$ cat config.mk
export PLATFORM = ihp-sg13g2
export DESIGN_NAME = seq_array_divider
export DESIGN_NICKNAME = d
export VERILOG_FILES = /design/src/rtl/divider_pkg.sv /design/src/rtl/fulladd.sv /design/src/rtl/sub_ripple.sv /design/src/rtl/seq_array_divider.sv
export SDC_FILE = /design/constraint.sdc
export NUM_CORES = 1
export LEC_CHECK = 0
export ABC_AREA = 1
export BUFFER_PORTS_ARGS = -buffer_cell sg13g2_buf_2
export CORE_MARGIN = 35
export CORE_UTILIZATION = 50
export DETAILED_ROUTE_END_ITERATION = 8
export GPL_ROUTABILITY_DRIVEN = 1
export PLACE_DENSITY = 0.72
export SLEW_MARGIN = 5
export SYNTH_ARGS = -nofsm -noshare
export SYNTH_HDL_FRONTEND = slang
export SYNTH_SLANG_ARGS = --single-unit
$ cat constraint.sdc
create_clock -name clk -period 1.7 [get_ports clk]
set_input_delay 0.34 -clock clk [delete_from_list [all_inputs] [get_ports clk]]
set_output_delay 0.34 -clock clk [all_outputs]
set_load 0.01 [all_outputs]
$ cat src/rtl/divider_pkg.sv
// Shared widths and FSM encoding for the sequential restoring divider.
package divider_pkg;

    localparam int N_DEF = 8;
    localparam int M_DEF = 4;

    typedef enum logic [1:0] {
        ST_IDLE = 2'd0,
        ST_CALC = 2'd1,
        ST_DONE = 2'd2
    } state_t;

endpackage

$ cat src/rtl/fulladd.sv
// One-bit full adder cell shared with the array multiplier.
module fulladd (
    input  logic a,
    input  logic b,
    input  logic cin,
    output logic s,
    output logic cout
);

    assign s    = a ^ b ^ cin;
    assign cout = (a & b) | (a & cin) | (b & cin);

endmodule

$ cat src/rtl/sub_ripple.sv
// Ripple-borrow subtractor a - b built as a + ~b + 1 from full adders.
// nob is the final carry: high when a >= b.
module sub_ripple #(
    parameter int W = 5
) (
    input  logic [W-1:0] a,
    input  logic [W-1:0] b,
    output logic [W-1:0] diff,
    output logic         nob
);

    logic [W:0] c;

    assign c[0] = 1'b1;

    for (genvar i = 0; i < W; i++) begin : g_bit
        fulladd u_fa (
            .a   (a[i]),
            .b   (~b[i]),
            .cin (c[i]),
            .s   (diff[i]),
            .cout(c[i+1])
        );
    end

    assign nob = c[W];

endmodule

$ cat src/rtl/seq_array_divider.sv
// Sequential restoring divider: one quotient bit per clock behind a
// start/busy/done handshake, with a one-cycle divide-by-zero path.
//
// state   | meaning
// IDLE    | waiting for start; operands latched on the accepting edge
// CALC    | shifting in one quotient bit per edge, N edges total
// DONE    | done pulse, result registers hold the new result
module seq_array_divider
    import divider_pkg::*;
#(
    parameter int N = N_DEF,
    parameter int M = M_DEF
) (
    input  logic         clk,
    input  logic         rst,
    input  logic         start,
    input  logic [N-1:0] dividend,
    input  logic [M-1:0] divisor,
    output logic [N-1:0] quotient,
    output logic [M-1:0] remainder,
    output logic         busy,
    output logic         done,
    output logic         div_zero
);

    localparam int CW = $clog2(N);
    localparam logic [CW-1:0] LAST = CW'(N - 1);

    state_t        state;
    logic [N-1:0]  dq;
    logic [M-1:0]  dv;
    logic [M:0]    pr;
    logic [CW-1:0] cnt;

    logic [M:0]    t;
    logic [M:0]    diff;
    logic          q_bit;
    logic [M:0]    pr_next;
    logic          pr_msb_unused;

    // pr[M] is always 0 after a restoring step; only the low bits feed t
    assign pr_msb_unused = pr[M];

    assign t       = {pr[M-1:0], dq[N-1]};
    assign pr_next = q_bit ? diff : t;

    sub_ripple #(.W(M + 1)) u_sub (
        .a   (t),
        .b   ({1'b0, dv}),
        .diff(diff),
        .nob (q_bit)
    );

    always_ff @(posedge clk) begin
        if (rst) begin
            state     <= ST_IDLE;
            dq        <= '0;
            dv        <= '0;
            pr        <= '0;
            cnt       <= '0;
            quotient  <= '0;
            remainder <= '0;
            busy      <= 1'b0;
            done      <= 1'b0;
            div_zero  <= 1'b0;
        end else begin
            done <= 1'b0;
            case (state)
                ST_IDLE: begin
                    if (start) begin
                        if (divisor != '0) begin
                            dq    <= dividend;
                            dv    <= divisor;
                            pr    <= '0;
                            cnt   <= '0;
                            busy  <= 1'b1;
                            state <= ST_CALC;
                        end else begin
                            quotient  <= '1;
                            remainder <= dividend[M-1:0];
                            div_zero  <= 1'b1;
                            done      <= 1'b1;
                            state     <= ST_DONE;
                        end
                    end
                end
                ST_CALC: begin
                    pr  <= pr_next;
                    dq  <= {dq[N-2:0], q_bit};
                    cnt <= cnt + 1'b1;
                    if (cnt == LAST) begin
                        quotient  <= {dq[N-2:0], q_bit};
                        remainder <= pr_next[M-1:0];
                        div_zero  <= 1'b0;
                        busy      <= 1'b0;
                        done      <= 1'b1;
                        state     <= ST_DONE;
                    end
                end
                ST_DONE: begin
                    state <= ST_IDLE;
                end
                default: begin
                    busy  <= 1'b0;
                    state <= ST_IDLE;
                end
            endcase
        end
    end

endmodule

$ cat ihp-sg13g2_excerpts/config.mk
# Some lines of ihp-sg13g2/config.mk
# The design's config.mk overrides what is set with ?=.
export DONT_USE_CELLS += \
sg13g2_lgcp_1 \
sg13g2_sighold \
sg13g2_slgcp_1 \
sg13g2_dfrbp_2
export CORE_MARGIN ?= 17.5
export PLACE_DENSITY ?= 0.65
export MIN_ROUTING_LAYER    ?= Metal2
export MAX_ROUTING_LAYER    ?= Metal5
$ cat ihp-sg13g2_excerpts/tech.lef
# Some lines of ihp-sg13g2/lef/sg13g2_tech.lef
LAYER Metal2
  TYPE ROUTING ;
  DIRECTION VERTICAL ;
  PITCH 0.48 ;
  WIDTH 0.20 ;
END Metal2
LAYER Metal3
  TYPE ROUTING ;
  DIRECTION HORIZONTAL ;
  PITCH 0.42 ;
  WIDTH 0.20 ;
END Metal3
LAYER Metal4
  TYPE ROUTING ;
  DIRECTION VERTICAL ;
  PITCH 0.48 ;
  WIDTH 0.20 ;
END Metal4
LAYER Metal5
  TYPE ROUTING ;
  DIRECTION HORIZONTAL ;
  PITCH 0.42 ;
  WIDTH 0.20 ;
END Metal5
# Some lines of ihp-sg13g2/lef/sg13g2_stdcell.lef
SITE CoreSite
  CLASS CORE ;
  SIZE 0.48 BY 3.78 ;
END CoreSite
$ cat ihp-sg13g2_excerpts/setRC.tcl
# Some lines of ihp-sg13g2/setRC.tcl
# kohm/um and pF/um, for estimates until the routed wires are extracted.
set_layer_rc -layer Metal2 -resistance 2.53519E-03 -capacitance 1.69121E-04
set_layer_rc -layer Metal3 -resistance 1.54329E-03 -capacitance 1.82832E-04
set_layer_rc -layer Metal4 -resistance 6.31424E-04 -capacitance 1.66454E-04
set_layer_rc -layer Metal5 -resistance 6.84051E-04 -capacitance 8.57431E-05
set_wire_rc -signal -resistance 2.07259E-03 -capacitance 1.73072E-04
set_wire_rc -clock -resistance 2.48603E-03 -capacitance 1.44812E-04
$ cat ihp-sg13g2_excerpts/cells.lib
/* Parts of the Liberty data used for synthesis and timing (excerpt, values as in the source). It
   holds, for a selection of cell families, the type with the most instances after synthesis (run
   1). Some cells of the worst setup path after synthesis (run 1) are included. Delay tables are
   given for some arcs of that path, cut to the rows and columns near its slews and loads. The other
   tables are samples, cut to their first index points. Everything else is left out. */
/* ihp-sg13g2/lib/sg13g2_stdcell_typ_1p20V_25C.lib */
library (sg13g2_stdcell_typ_1p20V_25C) {
  delay_model : table_lookup;
  capacitive_load_unit (1,pf);
  leakage_power_unit : "1pW";
  time_unit : "1ns";
  voltage_unit : "1V";
  input_threshold_pct_fall : 50;
  input_threshold_pct_rise : 50;
  nom_temperature : 25;
  nom_voltage : 1.2;
  output_threshold_pct_fall : 50;
  output_threshold_pct_rise : 50;
  slew_lower_threshold_pct_fall : 20;
  slew_lower_threshold_pct_rise : 20;
  slew_upper_threshold_pct_fall : 80;
  slew_upper_threshold_pct_rise : 80;
  operating_conditions (sg13g2_stdcell_typ_1p20V_25C) {
    process : 1;
    temperature : 25;
    voltage : 1.2;
  }
  lu_table_template (TIMING_DELAY_7x7ds1) {
    variable_1 : input_net_transition;
    variable_2 : total_output_net_capacitance;
  }
  power_lut_template (passive_POWER_7x1ds1) {
    variable_1 : input_transition_time;
  }
  cell (sg13g2_a21oi_1) {
    area : 9.072;
    cell_leakage_power : 114.477;
    pin (Y) {
      direction : "output";
      function : "!((A1*A2)+B1)";
    }
    pin (A1) {
      direction : "input";
      capacitance : 0.00301392;
    }
    pin (A2) {
      direction : "input";
      capacitance : 0.00304949;
    }
    pin (B1) {
      direction : "input";
      capacitance : 0.00287829;
    }
  }
  cell (sg13g2_a21oi_2) {
    area : 14.5152;
    pin (Y) {
      direction : "output";
      function : "!((A1*A2)+B1)";
      timing () {
        related_pin : "A1";
        timing_sense : negative_unate;
        timing_type : combinational;
        cell_rise (TIMING_DELAY_7x7ds1) {
          index_1 ("0.0186, 0.0966");
          index_2 ("0.001, 0.0468, 0.078");
          values ( \
            "0.0426892, 0.17852, 0.269002", \
            "0.0672979, 0.210893, 0.301835" \
          );
        }
      }
    }
    pin (A1) {
      direction : "input";
      capacitance : 0.00581304;
    }
    pin (A2) {
      direction : "input";
      capacitance : 0.00608028;
    }
    pin (B1) {
      direction : "input";
      capacitance : 0.00564011;
    }
  }
  cell (sg13g2_dfrbpq_1) {
    area : 48.9888;
    cell_leakage_power : 510.516;
    pin (Q) {
      direction : "output";
      function : "IQ";
      timing () {
        related_pin : "CLK";
        timing_sense : non_unate;
        timing_type : rising_edge;
        cell_rise (TIMING_DELAY_7x7ds1) {
          index_1 ("0.0186, 0.0966, 0.174");
          index_2 ("0.001, 0.0234");
          values ( \
            "0.156312, 0.221556", \
            "0.193883, 0.259702", \
            "0.219552, 0.28525" \
          );
        }
      }
    }
    pin (CLK) {
      direction : "input";
      capacitance : 0.00276968;
      internal_power () {
        rise_power (passive_POWER_7x1ds1) {
          index_1 ("0.0186, 0.0966, 0.174");
          values ( \
            "0.0110468, 0.0106605, 0.0106869" \
          );
        }
      }
    }
    pin (D) {
      direction : "input";
      capacitance : 0.00141962;
    }
    pin (RESET_B) {
      direction : "input";
      capacitance : 0.00508666;
    }
    ff (IQ,IQN) {
      clear : "RESET_B'";
      clocked_on : "CLK";
      next_state : "D";
    }
  }
  cell (sg13g2_inv_1) {
    area : 5.4432;
    cell_leakage_power : 63.0032;
    pin (Y) {
      direction : "output";
      function : "!(A)";
    }
    pin (A) {
      direction : "input";
      capacitance : 0.00286745;
    }
  }
  cell (sg13g2_nand2_1) {
    area : 7.2576;
    cell_leakage_power : 81.2456;
    pin (Y) {
      direction : "output";
      function : "!(A*B)";
    }
    pin (A) {
      direction : "input";
      capacitance : 0.00288593;
    }
    pin (B) {
      direction : "input";
      capacitance : 0.00297812;
    }
  }
  cell (sg13g2_nand2_2) {
    area : 10.8864;
    pin (Y) {
      direction : "output";
      function : "!(A*B)";
      timing () {
        related_pin : "B";
        timing_sense : negative_unate;
        timing_type : combinational;
        cell_fall (TIMING_DELAY_7x7ds1) {
          index_1 ("0.0186, 0.0966, 0.174");
          index_2 ("0.001, 0.0468");
          values ( \
            "0.0335398, 0.133185", \
            "0.0573555, 0.170153", \
            "0.0707263, 0.201703" \
          );
        }
      }
    }
    pin (A) {
      direction : "input";
      capacitance : 0.00559162;
    }
    pin (B) {
      direction : "input";
      capacitance : 0.00571313;
    }
  }
  cell (sg13g2_nor2b_2) {
    area : 12.7008;
    pin (Y) {
      direction : "output";
      function : "!(A+!B_N)";
      timing () {
        related_pin : "A";
        timing_sense : negative_unate;
        timing_type : combinational;
        cell_rise (TIMING_DELAY_7x7ds1) {
          index_1 ("0.0186, 0.0966");
          index_2 ("0.001, 0.0468");
          values ( \
            "0.0307219, 0.166918", \
            "0.0513053, 0.202243" \
          );
        }
      }
    }
    pin (A) {
      direction : "input";
      capacitance : 0.00567165;
    }
    pin (B_N) {
      direction : "input";
      capacitance : 0.00268047;
    }
  }
  cell (sg13g2_o21ai_1) {
    area : 9.072;
    cell_leakage_power : 126.64;
    pin (Y) {
      direction : "output";
      function : "!((A1+A2)*B1)";
      timing () {
        related_pin : "A2";
        timing_sense : negative_unate;
        timing_type : combinational;
        cell_rise (TIMING_DELAY_7x7ds1) {
          index_1 ("0.0186, 0.0966");
          index_2 ("0.001, 0.0234");
          values ( \
            "0.0584838, 0.216364", \
            "0.0878974, 0.251992" \
          );
        }
      }
    }
    pin (A1) {
      direction : "input";
      capacitance : 0.00337155;
    }
    pin (A2) {
      direction : "input";
      capacitance : 0.0033406;
    }
    pin (B1) {
      direction : "input";
      capacitance : 0.00320963;
    }
  }
}
==> Word level (Yosys, flattened, before mapping) <==
Index checks and enable logic that the tools add are counted.
{ "word_totals": {"reg_bits": 36, "word_cells": 93, "in_bits": 15} }
{ "classes": {"bitwise_logic": 34, "n_mux": 33, "eq_ne": 7, "n_reduce_logical": 8, "add_sub_neg": 1} }
{ "op_table": {"columns": ["op", "n"], "rows": [
  ["$mux W8", 5],
  ["$pmux W8 S2", 2],
  ["$mux W4", 6],
  ["$pmux W4 S2", 2],
  ["$and A1 B1 Y1", 11],
  ["$or A1 B1 Y1", 10],
  ["$mux W1", 8],
  ["$ne A2 B2 Y1 const B", 4],
  ["$reduce_and A4 Y1", 2],
  ["$xor A1 B1 Y1", 7],
  ["$mux W2", 3],
  ["$mux W3", 2],
  ["$not A1 Y1", 6],
  ["$pmux W3 S2", 1],
  ["$reduce_and A3 Y1", 2],
  ["$pmux W1 S2", 2],
  ["$pmux W2 S2", 1],
  ["$reduce_bool A4 Y1", 1],
  ["$add A3 B1 Y3 const B", 1],
  ["$eq A3 B3 Y1 const B", 1],
  ["$pmux W1 S3", 1],
  ["$eq A2 B1 Y1 const B", 1],
  ["$eq A2 B2 Y1 const B", 1],
  ["$logic_not A2 Y1", 1],
  ["other kinds (2)", 2]
]} }

==> Longest topological paths before layout <==
Gate-level depths: netlist (run 1).
{ "depth": {"ltp_word": 19, "mapped_depth": 13, "mapped_depth_nobuf": 13} }

==> Modules after synthesis <==
Synthesis (run 1) repeated with hierarchy kept, for this count alone.
{ "unflattened": {"cells_unflattened": 261, "hier_area_um2": 3690.5} }
{ "by_module_without_submodules": {"columns": ["mod", "cells_per_inst", "instances", "area_per_inst_um2"], "rows": [
  ["seq_array_divider", 220, 1, 3329.4],
  ["fulladd", 7, 5, 63.5],
  ["sub_ripple", 6, 1, 43.5]
]} }

==> Worst setup path before layout (run 1) <==
OpenSTA, ideal clock, no wires.
{ "synth_path": {"kind": "register -> register", "startpoint": "reg dv[0]", "endpoint": "reg pr[1]", "setup_slack_ns": 0.486, "path_stages_with_launch": 13, "t_arrival_ns": 1.089, "t_required_ns": 1.575, "n_path_buf": 0, "setup_ns": 0.125, "cell_sequence": "dfrbpq_1 inv_4 o21ai_1 nand3_1 nand2_2 nand3_1 nand2_2 nand2_2 nand2_1 nor2b_1 nor2b_2 nand2_2 a21oi_2"} }
{ "synth_via": {"elab_chain_len": 18} }
{ "synth_lines": {"columns": ["element", "line_no", "text"], "rows": [
  ["from (decl)", "seq_array_divider.sv:31", "logic [M-1:0] dv;"],
  ["from (signal assigned)", "seq_array_divider.sv:73", "dv <= divisor;"],
  ["$not A1 Y1 (*)", "sub_ripple.sv:19", ".b (~b[i]),"],
  ["$and A1 B1 Y1", "fulladd.sv:11", "assign cout = (a & b) | (a & cin) | (b & cin);"],
  ["$or A1 B1 Y1", "fulladd.sv:11", null],
  ["$or A1 B1 Y1 (*)", "fulladd.sv:11", null],
  ["$and A1 B1 Y1", "fulladd.sv:11", null],
  ["$or A1 B1 Y1 (2 in a row)", "fulladd.sv:11", null],
  ["$and A1 B1 Y1", "fulladd.sv:11", null],
  ["$or A1 B1 Y1 (2 in a row)", "fulladd.sv:11", null],
  ["$and A1 B1 Y1", "fulladd.sv:11", null],
  ["$or A1 B1 Y1 (2 in a row)", "fulladd.sv:11", null],
  ["$and A1 B1 Y1", "fulladd.sv:11", null],
  ["$or A1 B1 Y1 (2 in a row)", "fulladd.sv:11", null],
  ["$mux W4 (*)", "seq_array_divider.sv:45", "assign pr_next = q_bit ? diff : t;"],
  ["$pmux W4 S2 (*)", "seq_array_divider.sv:68", "case (state)"],
  ["to (signal assigned)", "seq_array_divider.sv:88", "pr <= pr_next;"],
  ["to (decl)", "seq_array_divider.sv:32", "logic [M:0] pr;"]
]} }
Every way passes the cells marked *; elsewhere a longest branch is shown, timed or not.
A chain may end at the register's enable or synchronous reset.

==> Worst setup path in the final report (run 1) <==
{ "layout_path": {"startpoint": "reg dv[0]", "endpoint": "reg remainder[2]"} }
{ "layout_via": {"elab_chain_len": 19} }
{ "layout_lines": {"columns": ["element", "line_no", "text"], "rows": [
  ["$not A1 Y1 (*)", "sub_ripple.sv:19", null],
  ["$and A1 B1 Y1", "fulladd.sv:11", null],
  ["$or A1 B1 Y1", "fulladd.sv:11", null],
  ["$or A1 B1 Y1 (*)", "fulladd.sv:11", null],
  ["$and A1 B1 Y1", "fulladd.sv:11", null],
  ["$or A1 B1 Y1", "fulladd.sv:11", null],
  ["$or A1 B1 Y1 (*)", "fulladd.sv:11", null],
  ["$and A1 B1 Y1", "fulladd.sv:11", null],
  ["$or A1 B1 Y1 (2 in a row)", "fulladd.sv:11", null],
  ["$and A1 B1 Y1", "fulladd.sv:11", null],
  ["$or A1 B1 Y1 (2 in a row)", "fulladd.sv:11", null],
  ["$and A1 B1 Y1", "fulladd.sv:11", null],
  ["$or A1 B1 Y1 (2 in a row)", "fulladd.sv:11", null],
  ["$mux W4 (*)", "seq_array_divider.sv:45", null],
  ["$mux W4 (*)", "seq_array_divider.sv:91", "if (cnt == LAST) begin"],
  ["$pmux W4 S2 (*)", "seq_array_divider.sv:68", null],
  ["to (signal assigned)", "seq_array_divider.sv:80", "remainder <= dividend[M-1:0];"],
  ["to (signal assigned)", "seq_array_divider.sv:93", "remainder <= pr_next[M-1:0];"],
  ["to (decl)", "seq_array_divider.sv:20", "output logic [M-1:0] remainder,"]
]} }
Every way passes the cells marked *; elsewhere a longest branch is shown, timed or not. The select of a mux whose other input is x is not followed.

==> Use of the excerpt's cells after synthesis (run 1) <==
{ "synth_cells_by_type": {"columns": ["lib_cell", "n", "total_area_um2"], "rows": [
  ["dfrbpq_1", 36, 1763.6],
  ["a21oi_1", 28, 254.0],
  ["nand2_1", 25, 181.4],
  ["inv_1", 25, 136.1],
  ["o21ai_1", 20, 181.4],
  ["nand2_2", 6, 65.3],
  ["a21oi_2", 5, 72.6],
  ["nor2b_2", 2, 25.4],
  ["other types (16)", 61, 558.7],
  ["total", 208, 3238.6]
]} }

==> Worst setup path after synthesis (run 1), arc by arc <==
OpenSTA, ideal clock, no wires.
{ "synth_launch": {"kind": "register -> register", "launch_clock_arrival_ns": 0.0000} }
{ "synth_path_arcs": {"columns": ["lib_cell", "arc", "edge_in_out", "input_slew_ns", "output_load_pF", "arc_delay_ns"], "rows": [
  ["dfrbpq_1", "CLK->Q", "rise->rise", 0.0000, 0.0207, 0.2047],
  ["inv_4", "A->Y", "rise->fall", 0.0929, 0.0062, 0.0360],
  ["o21ai_1", "A2->Y", "fall->rise", 0.0235, 0.0124, 0.1409],
  ["nand3_1", "C->Y", "rise->fall", 0.1578, 0.0084, 0.1453],
  ["nand2_2", "A->Y", "fall->rise", 0.1019, 0.0088, 0.0552],
  ["nand3_1", "A->Y", "rise->fall", 0.0437, 0.0113, 0.1166],
  ["nand2_2", "A->Y", "fall->rise", 0.1182, 0.0060, 0.0520],
  ["nand2_2", "B->Y", "rise->fall", 0.0412, 0.0227, 0.0895],
  ["nand2_1", "A->Y", "fall->rise", 0.0825, 0.0030, 0.0472],
  ["nor2b_1", "A->Y", "rise->fall", 0.0399, 0.0055, 0.0395],
  ["nor2b_2", "A->Y", "fall->rise", 0.0313, 0.0057, 0.0482],
  ["nand2_2", "A->Y", "rise->fall", 0.0437, 0.0117, 0.0596],
  ["a21oi_2", "A1->Y", "fall->rise", 0.0508, 0.0014, 0.0541]
]} }
{ "synth_path_end": {"t_arrival_ns": 1.0888, "t_required_ns": 1.5751, "setup_slack_ns": 0.4863} }

==> flow_metrics.py, run 1 <==
metrics = {
    "yosys": {
        "synth_seq_cells": 36,
        "synth-main-ff-cell": "dfrbpq_1",
        "yosysMostFrequentCell": "dfrbpq_1",
        "yosysUniqueCellTypes": 24,
        "synth.avg_cell_area_sq_um": 15.6,
        "syn_area_sq_mm": 0.00324,
        "ys_seq_area_frac": 0.545,
        "yosys-top-cells-area": "dfrbpq_1 54%, a21oi_1 7.8%, nand2_1 5.6%, o21ai_1 5.6%, inv_1 4.2%",
        "syn_inst": 208,
        "netlist_top_cells_count": "36 x dfrbpq_1, 28 x a21oi_1, 25 x inv_1, 25 x nand2_1, 20 x o21ai_1",
        "synth_top_area_share": 0.545,
        "ys_warn_count": 1,
        "yosysTopAreaCell": "dfrbpq_1",
    },
    "global_routing": {
        "overflow": 0,
        "grt_pass1_wl_mm": 9.96,
        "antenna_found_initial": 0,
        "grt_pass1_vias": 1603,
        "grt_max_degree": 9,
        "grt_usage": 0.0400,
    },
    "clocking": {
        "postCtsSetupBuffers": 0,
        "hold_buffers": 0,
        "cts_htree_levels": 3,
        "clk_pin_slew_ns": 0.04,
        "worstSkewPairLatency_ns": 0.23,
        "clock_path_buffers": 2,
        "clock-sinks": 36,
        "cts_root_buf": "buf_4",
        "cts_tree": "built",
        "cts_buffers": 9,
        "cts-resized-gates": 0,
    },
    "setup_path": {
        "critPathArrivalTime_ns": 1.53,
        "criticalPathCategory": "reg2reg",
        "setup.worst_path.end_class": "flop",
        "timing.rr.end": "remainder[2]",
        "worst-path-max-fanout": 8,
        "cp-start-kind": "flop",
        "reg2reg_from": "dv[0]",
        "rr_worst_depth": 12,
        "r2r_slack_ns": 0.27,
        "worstPathRequired_ns": 1.80,
    },
    "layout": {
        "fin_area_sq_mm": 0.00396,
        "layout-drive-gt1-share": 0.188,
        "antenna_cells": 0,
        "area_growth_pct": 22.2,
        "final_nets": 305,
    },
    "die": {
        "die_w_um": 150,
        "tap_cells": 0,
        "fp.dieH_um": 150,
        "coreArea_sq_mm": 0.00606,
        "die-area_sq_mm": 0.0226,
        "row_count": 20,
        "start_util": 0.534,
        "ios": 30,
    },
    "timing": {
        "final.min_clock_period_ns": 1.43,
        "drv_fanout": 0,
        "tns_ns": 0,
        "rsz0062_at_grt": "no",
        "fin_worst_skew_ns": 0.00624,
        "relSlewSlack": 0.899,
        "worstMarginPinSlew_ns": 0.252,
        "hold_viol": 0,
        "max_freq_mhz": 698,
        "finalCritPeriodShare": 0.842,
        "finalSetupViolations": 0,
        "slew_viol_final": 0,
    },
    "min_path": {
        "worstHoldStart": "rst",
        "hold_class": "in2reg",
        "whs_endpoint": "done",
        "hold_path_depth": 2,
    },
    "drt": {
        "post_drt_wl_per_cell_um": 22.0,
        "drc": 0,
        "drt_iter0_markers": 87,
        "totalWireLength_mm": 6.43,
        "vias": 1550,
        "firstDrtPassIters": 4,
        "ant_nets": 0,
        "drt-vias-per-instance": 5.31,
    },
    "place": {
        "place_area_sq_mm": 0.00381,
        "place.gp.congestion": 0.495,
        "numPortBuffers": 29,
        "hpwl_mm": 5.20,
    },
    "job": {
        "cap_viol_max_count": 0,
    },
    "pwr": {
        "power.density_mw_per_mm2": 450,
        "ir_drop_uv": 5180,
        "total_power_mw": 1.78,
        "leakage_nw": 146,
    },
    "run_status": {
        "outcome": "completed",
    },
}
cell type report:
cell class / instances / area, sq um
fill: 323 / 2100
sequential: 36 / 1760
multi-input combinational: 138 / 1270
timing repair buffer: 43 / 367
tie: 36 / 261
inverter: 26 / 147
clock buffer: 9 / 131
clock inverter: 4 / 21.8
registers in the layout, indices dropped and copies added, names as in the netlist:
signal / cells
done: 1
quotient: 8
busy: 1
state: 2
pr: 4
dq: 8
dv: 4
remainder: 4
div_zero: 1
cnt: 3
cell families (layout without fill, tap and decap cells):
logic type	Yosys count	after routing	share of synthesized area
AO/OA/AOI/OAI	59	59	0.180
other	1	36	0.00224
flip-flops	36	36	0.545
buffers and inverters	33	82	0.0616
AND/OR/NAND/NOR	79	79	0.212
power by group:
group	switching, mW	internal [mW]
Combinational	0.109	0.0617
Clock	0.198	0.201
Sequential	0.0173	1.20
Total	0.324	1.46
critical path, cell delays in order, from the launching register on:
cell	delay, ns
dfrbpq_1	0.23
inv_4	0.04
o21ai_1	0.18
nand3_1	0.17
nand2_2	0.07
nand3_1	0.14
nand2_2	0.06
nand2_2	0.13
nand2_1	0.07
nor2b_1	0.05
nor2b_2	0.05
nand2_2	0.07
a21oi_2	0.07
how the worst max path moves through the flow:
stage / endpoint / cells past startpoint / start / slack (ns)
after floorplan: pr[1] / 12 / dv[0] / 0.49
after global placement: dq[7] / 10 / divisor[3] / 0.24
after detailed placement: cnt[1] / 8 / divisor[3] / 0.19
after CTS: remainder[2] / 12 / dv[0] / 0.26
after global routing: remainder[2] / 12 / dv[0] / 0.08
final: remainder[2] / 12 / dv[0] / 0.27
layout by cell type (no fill, tap or decap), types with 6 or more instances in the layout:
cell / n
dfrbpq_1: 36
tiehi: 36
nor2b_1: 6
nand3_1: 13
nand2_2: 6
buf_2: 30
nor2_1: 11
buf_4: 9
a21oi_1: 28
o21ai_1: 20
nand2b_1: 9
inv_1: 29
nand2_1: 25
buf_1: 13
metrics by stage:
stage               instances  utilization  hold WS (ns)  worst slack (ns)
floorplan                 243            -         0.277             0.486
global placement          279        0.628         0.277             0.235
detailed placement        279        0.628         0.280             0.190
CTS                       292        0.653         0.254             0.255
global route              292        0.653         0.248            0.0825
finish                    292        0.653         0.262             0.268
metal layers:
layer,wire (um),track usage,up-vias
Metal3,2780,0.0626,28
Metal1,-,-,845
Metal2,3540,0.101,677
Metal4,110,0,0
Metal5,0,0,-
Note: power is estimated with default switching activity, not from simulation.
==> inputs of run 2 (changes only) <==
--- a/config.mk
+++ b/config.mk
@@ -5,13 +5,13 @@
 export SDC_FILE = /design/constraint.sdc
 export NUM_CORES = 1
 export LEC_CHECK = 0
-export ABC_AREA = 1
+export ABC_AREA = 0
 export BUFFER_PORTS_ARGS = -buffer_cell sg13g2_buf_2
 export CORE_MARGIN = 35
 export CORE_UTILIZATION = 50
 export DETAILED_ROUTE_END_ITERATION = 8
 export GPL_ROUTABILITY_DRIVEN = 1
-export PLACE_DENSITY = 0.72
+export PLACE_DENSITY = 0.75
 export SLEW_MARGIN = 5
 export SYNTH_ARGS = -nofsm -noshare
 export SYNTH_HDL_FRONTEND = slang
==> constraint.sdc (replaced) <==
create_clock -name clk -period 1.3 [get_ports clk]
set_input_delay 0.26 -clock clk [delete_from_list [all_inputs] [get_ports clk]]
set_output_delay 0.26 -clock clk [all_outputs]
set_load 0.01 [all_outputs]
==> flow_metrics.py, run 2 <==
metrics = {
    "die": {
        "fp.dieH_um": 153,
        "ios": 30,
        "die-area_sq_mm": 0.0235,
        "start_util": 0.527,
        "coreArea_sq_mm": 0.00659,
        "row_count": 21,
        "tap_cells": 0,
        "die_w_um": 153,
    },
    "timing": {
        "rsz0062_at_grt": "no",
        "max_freq_mhz": 855,
        "slew_viol_final": 0,
        "tns_ns": 0,
        "worstMarginPinSlew_ns": 0.326,
        "drv_fanout": 0,
        "finalCritPeriodShare": 0.899,
        "finalSetupViolations": 0,
        "fin_worst_skew_ns": 0.00617,
        "relSlewSlack": 0.870,
        "hold_viol": 0,
        "final.min_clock_period_ns": 1.17,
    },
    "global_routing": {
        "grt_use_metal3": 0.0552,
        "grt_use_metal2": 0.109,
        "use_metal4": 0,
        "grt_max_degree": 9,
        "antenna_found_initial": 0,
        "busiest_layer": "Metal2",
        "grt_usage": 0.0398,
        "overflow": 0,
        "grt_pass1_wl_mm": 10.4,
        "grt_pass1_vias": 1629,
    },
    "yosys": {
        "synth_top_area_share": 0.507,
        "syn_inst": 219,
        "netlist_top_cells_count": "36 x dfrbpq_1, 31 x nor2_1, 22 x o21ai_1, 17 x a21oi_1, 14 x inv_1",
        "yosys-top-cells-area": "dfrbpq_1 51%, nor2_1 6.5%, o21ai_1 5.7%, a21oi_1 4.4%, nor3_1 3.4%",
        "ys_seq_area_frac": 0.507,
        "syn_area_sq_mm": 0.00348,
        "yosysMostFrequentCell": "dfrbpq_1",
        "synth-main-ff-cell": "dfrbpq_1",
        "yosysTopAreaCell": "dfrbpq_1",
        "ys_warn_count": 1,
        "synth.avg_cell_area_sq_um": 15.9,
        "synth_seq_cells": 36,
        "yosysUniqueCellTypes": 29,
    },
    "clocking": {
        "cts_htree_levels": 3,
        "clock-sinks": 36,
        "worstSkewPairLatency_ns": 0.23,
        "cts_root_buf": "buf_4",
        "hold_buffers": 0,
        "cts_tree": "built",
        "clock_path_buffers": 2,
        "cts_buffers": 9,
        "postCtsSetupBuffers": 0,
        "clk_pin_slew_ns": 0.04,
    },
    "layout": {
        "area_growth_pct": 20.6,
        "layout_common_cells": "36 x dfrbpq_1, 36 x tiehi, 31 x nor2_1, 29 x buf_2, 22 x o21ai_1",
        "final_nets": 319,
        "antenna_cells": 0,
        "layout-drive-gt1-share": 0.144,
        "top_regs": "dq: 8 flops, quotient: 8 flops",
        "fin_area_sq_mm": 0.00419,
        "fillers": 358,
        "ff_latch_area_sq_mm": 0.00176,
        "multi_input_area_sq_mm": 0.00151,
    },
    "drt": {
        "post_drt_wl_per_cell_um": 22.3,
        "ant_nets": 0,
        "drt-vias-per-instance": 5.33,
        "totalWireLength_mm": 6.84,
        "drt_iter0_markers": 94,
        "vias": 1632,
        "drc": 0,
        "firstDrtPassIters": 4,
    },
    "setup_path": {
        "setup.worst_path.end_class": "flop",
        "critPathArrivalTime_ns": 1.26,
        "worstPathRequired_ns": 1.39,
        "cp-start-kind": "flop",
        "worst-path-max-fanout": 5,
        "criticalPathCategory": "reg2reg",
    },
    "pwr": {
        "combPwrFrac": 0.093,
        "ir_drop_uv": 4220,
        "p_sw_mw": 0.416,
        "power.density_mw_per_mm2": 554,
        "power_frac_clock": 0.226,
        "swShare": 0.179,
        "leakage_nw": 165,
        "p_seq_frac": 0.681,
        "power.internal_mw": 1.91,
    },
    "place": {
        "place_area_sq_mm": 0.00404,
        "hpwl_mm": 5.63,
        "numPortBuffers": 29,
        "place.gp.congestion": 0.484,
    },
    "run_status": {
        "outcome": "completed",
    },
    "min_path": {
        "hold_class": "in2reg",
    },
    "job": {
        "cap_viol_max_count": 0,
    },
}
## run 2: cell types whose count changed in the layout (fill, tap and decap cells not counted), moves of 4 or more
cell      previous run  this run
a21oi_2              5         1
inv_1               29        18
nand3_1             13         6
buf_1               13        21
nand4_1              0         7
a221oi_1             2         7
nor2_1              11        31
nand2_1             25        13
xnor2_1              0         4
a21oi_1             28        17
and2_1               0         4
mux2_1               0         6
nor3_1               2        13
nand2_2              6         0
## run 2: path summary, 6_finish.rpt
kind	startpoint	endpoint	slack [ns]	cells after the start
max	dv[1]	remainder[3]	0.13	5
min	rst	cnt[2]	0.22	2
max reg2reg	dv[1]	remainder[3]	0.13	5
min reg2reg	div_zero	div_zero	0.30	2
## run 2: cell families (layout without fill, tap and decap cells)
family | count (synthesis) | in the layout | share of synthesized area
AND/OR/NAND/NOR | 94 | 94 | 0.234
AO/OA/AOI/OAI | 52 | 52 | 0.151
flip-flops | 36 | 36 | 0.507
buffers and inverters | 26 | 78 | 0.0569
multiplexers | 6 | 6 | 0.0313
XOR/XNOR | 4 | 4 | 0.0167
other | 1 | 36 | 0.00209
## run 2: final cells by class
| type | instances | area share |
|---|---|---|
| Timing Repair Buffer | 51 | 0.103 |
| Clock inverter | 4 | 0.00519 |
| Clock buffer | 9 | 0.0312 |
| Inverter | 14 | 0.0182 |
| Multi-Input combinational cell | 156 | 0.360 |
| Tie cell | 36 | 0.0623 |
| Sequential cell | 36 | 0.421 |
## run 2: power by group through the flow
stage | Combinational, mW | Clock, mW | Sequential (mW)
3_5_place_dp | 0.216 | 0 | 1.60
6_report | 0.217 | 0.524 | 1.58
4_1_cts | 0.217 | 0.534 | 1.58
3_3_place_gp | 0.213 | 0 | 1.60
5_1_grt | 0.242 | 0.577 | 1.58
2_1_floorplan | 0.152 | 0 | 1.59
## run 2: critical path: stages (launching register included)
cell	delay, ns
dfrbpq_1	0.24
inv_1	0.08
a221oi_1	0.12
nor3_1	0.20
mux2_1	0.23
a221oi_1	0.16
## run 2: what timing repair did
action	in CTS	in global routing
endpoints found under the setup margin	0	1
resized for setup	0	0
endpoints found under the hold margin	0	0
## run 2: metal layers
| metal | vias to the layer above | part of all wire | wire length (um) |
|---|---|---|---|
| Metal3 | 20 | 0.40 | 2730 |
| Metal5 | - | 0 | 0 |
| Metal2 | 693 | 0.59 | 4050 |
| Metal1 | 919 | - | - |
| Metal4 | 0 | 0.0080 | 55 |
## run 2: stage by stage
| stage | hold WS (ns) | power, mW | setup slack (ns) | util | instances |
|---|---|---|---|---|---|
| 6_report | 0.217 | 2.32 | 0.131 | 0.636 | 306 |
| 5_1_grt | 0.200 | 2.40 | 0.00115 | 0.636 | 306 |
| 4_1_cts | 0.208 | 2.33 | 0.102 | 0.636 | 306 |
| 3_5_place_dp | 0.290 | 1.82 | 0.00257 | 0.613 | 293 |
| 3_3_place_gp | 0.295 | 1.81 | 0.0273 | 0.613 | 293 |
| 2_1_floorplan | 0.284 | 1.75 | 0.217 | - | 254 |
==> inputs of run 3 (changes only) <==
--- a/config.mk
+++ b/config.mk
@@ -8,10 +8,10 @@
 export ABC_AREA = 0
 export BUFFER_PORTS_ARGS = -buffer_cell sg13g2_buf_2
 export CORE_MARGIN = 35
-export CORE_UTILIZATION = 50
+export CORE_UTILIZATION = 45
 export DETAILED_ROUTE_END_ITERATION = 8
 export GPL_ROUTABILITY_DRIVEN = 1
-export PLACE_DENSITY = 0.75
+export PLACE_DENSITY = 0.68
 export SLEW_MARGIN = 5
 export SYNTH_ARGS = -nofsm -noshare
 export SYNTH_HDL_FRONTEND = slang
==> flow_metrics.py, run 3 (synthesis results as in run 2) <==
metrics = {
    "setup_path": {
        "setup.worst_path.end_class": "flop",
        "criticalPathCategory": "reg2reg",
        "cp-start-kind": "flop",
        "worst-path-max-fanout": 5,
        "max_stage_delay_ns": 0.24,
        "crit_buf_inv": 0,
        "startpoint": "dq[7]",
        "path_delay_family": "compound AO/OA/AOI/OAI gates",
        "critPathArrivalTime_ns": 1.29,
        "cp_slowest_cell": "a221oi_1",
        "reg2reg_from": "dq[7]",
        "crit_chain": "nand2b_2 > a221oi_1 > nor3_2 > mux2_1 > a221oi_1",
        "crit_top_cell": "a221oi_1",
        "worstPathRequired_ns": 1.37,
        "r2r_slack_ns": 0.08,
    },
    "timing": {
        "worstMarginPinSlew_ns": 0.303,
        "rsz0062_at_grt": "yes",
        "setup_ws_ns": 0.0839,
        "final.min_clock_period_ns": 1.22,
        "relSlewSlack": 0.879,
        "max_freq_mhz": 822,
        "whs_ns": 0.181,
        "finalCritPeriodShare": 0.935,
        "finalSetupViolations": 0,
        "drv_fanout": 0,
        "slew_viol_final": 0,
        "fin_worst_skew_ns": 0.00543,
        "tns_ns": 0,
        "hold_viol": 0,
    },
    "place": {
        "place_ws_ns": 0.0108,
        "dp.cells": 291,
        "hpwl_mm": 5.60,
        "numPortBuffers": 29,
        "place.gp.congestion": 0.496,
        "place_area_sq_mm": 0.00402,
    },
    "drt": {
        "totalWireLength_mm": 6.97,
        "dr_wl_metal3_mm": 2.93,
        "post_drt_wl_per_cell_um": 22.9,
        "wl_metal4_um": 186,
        "wl_metal2_mm": 3.85,
        "ant_nets": 0,
        "firstDrtPassIters": 4,
        "drt-vias-per-instance": 5.57,
        "vias": 1692,
        "drt_iter0_markers": 91,
        "drc": 0,
    },
    "die": {
        "fp.dieH_um": 158,
        "tap_cells": 0,
        "start_util": 0.476,
        "die-area_sq_mm": 0.0249,
        "die_w_um": 158,
        "ios": 30,
        "row_count": 22,
        "coreArea_sq_mm": 0.00730,
    },
    "clocking": {
        "cts_htree_levels": 3,
        "clock_path_buffers": 2,
        "cts_buffers": 9,
        "worstSkewPairLatency_ns": 0.23,
        "clock-sinks": 36,
        "clk_pin_slew_ns": 0.04,
        "cts_root_buf": "buf_4",
        "cts_tree": "built",
        "postCtsSetupBuffers": 0,
    },
    "global_routing": {
        "grt_pass1_wl_mm": 10.9,
        "antenna_found_initial": 0,
        "overflow": 0,
        "grt_max_degree": 9,
        "grt_usage": 0.0396,
        "grt_pass1_vias": 1720,
    },
    "min_path": {
        "worstHoldStart": "rst",
        "hold_class": "in2reg",
    },
    "layout": {
        "layout-drive-gt1-share": 0.155,
        "fillers": 421,
        "finalNonFillerCells": 304,
        "multi_input_area_sq_mm": 0.00152,
        "layout_common_cells": "36 x dfrbpq_1, 36 x tiehi, 31 x nor2_1, 31 x buf_2, 22 x o21ai_1",
        "fin_area_sq_mm": 0.00419,
        "final_nets": 317,
        "top_regs": "dq: 8 flops, quotient: 8 flops",
        "ff_latch_area_sq_mm": 0.00176,
        "area_growth_pct": 20.4,
        "antenna_cells": 0,
    },
    "pwr": {
        "ir_drop_uv": 3830,
        "power.density_mw_per_mm2": 556,
        "leakage_nw": 209,
    },
    "job": {
        "cap_viol_max_count": 0,
    },
    "run_status": {
        "outcome": "completed",
    },
}
[run 3: final timing paths]
path,endpoint,depth (start not counted)
worst max register to register,remainder[3],5
worst max-delay path,remainder[3],5
worst min-delay path,quotient[1],2
worst min register to register,div_zero,2
[run 3: stage by stage]
| stage | power (mW) | util |
|---|---|---|
| global route | 2.42 | 0.573 |
| CTS | 2.34 | 0.571 |
| global placement | 1.81 | 0.550 |
| finish | 2.33 | 0.573 |
| detailed placement | 1.81 | 0.550 |
| floorplan | 1.75 | - |
[run 3: final cells by class]
| cell class | count | share of cell area |
|---|---|---|
| tie | 36 | 0.0624 |
| sequential | 36 | 0.421 |
| clock buffer | 9 | 0.0312 |
| multi-input combinational | 156 | 0.363 |
| inverter | 14 | 0.0182 |
| timing repair buffer | 49 | 0.0984 |
| clock inverter | 4 | 0.00520 |
[run 3: layer usage]
layer   up-vias  share of wire  GRT usage
Metal1      918              -          -
Metal3       29           0.42     0.0606
Metal2      745           0.55      0.102
Metal4        0          0.027          0
Metal5        -              0          0
[run 3: what timing repair did]
item	CTS	global route
hold buffers	0	0
gates resized for setup	0	2
setup endpoints to repair	0	2
[run 3: report_power, final]
group          internal, mW  switching [mW]
logic                0.0879           0.128
clock network         0.263           0.264
registers              1.56          0.0274
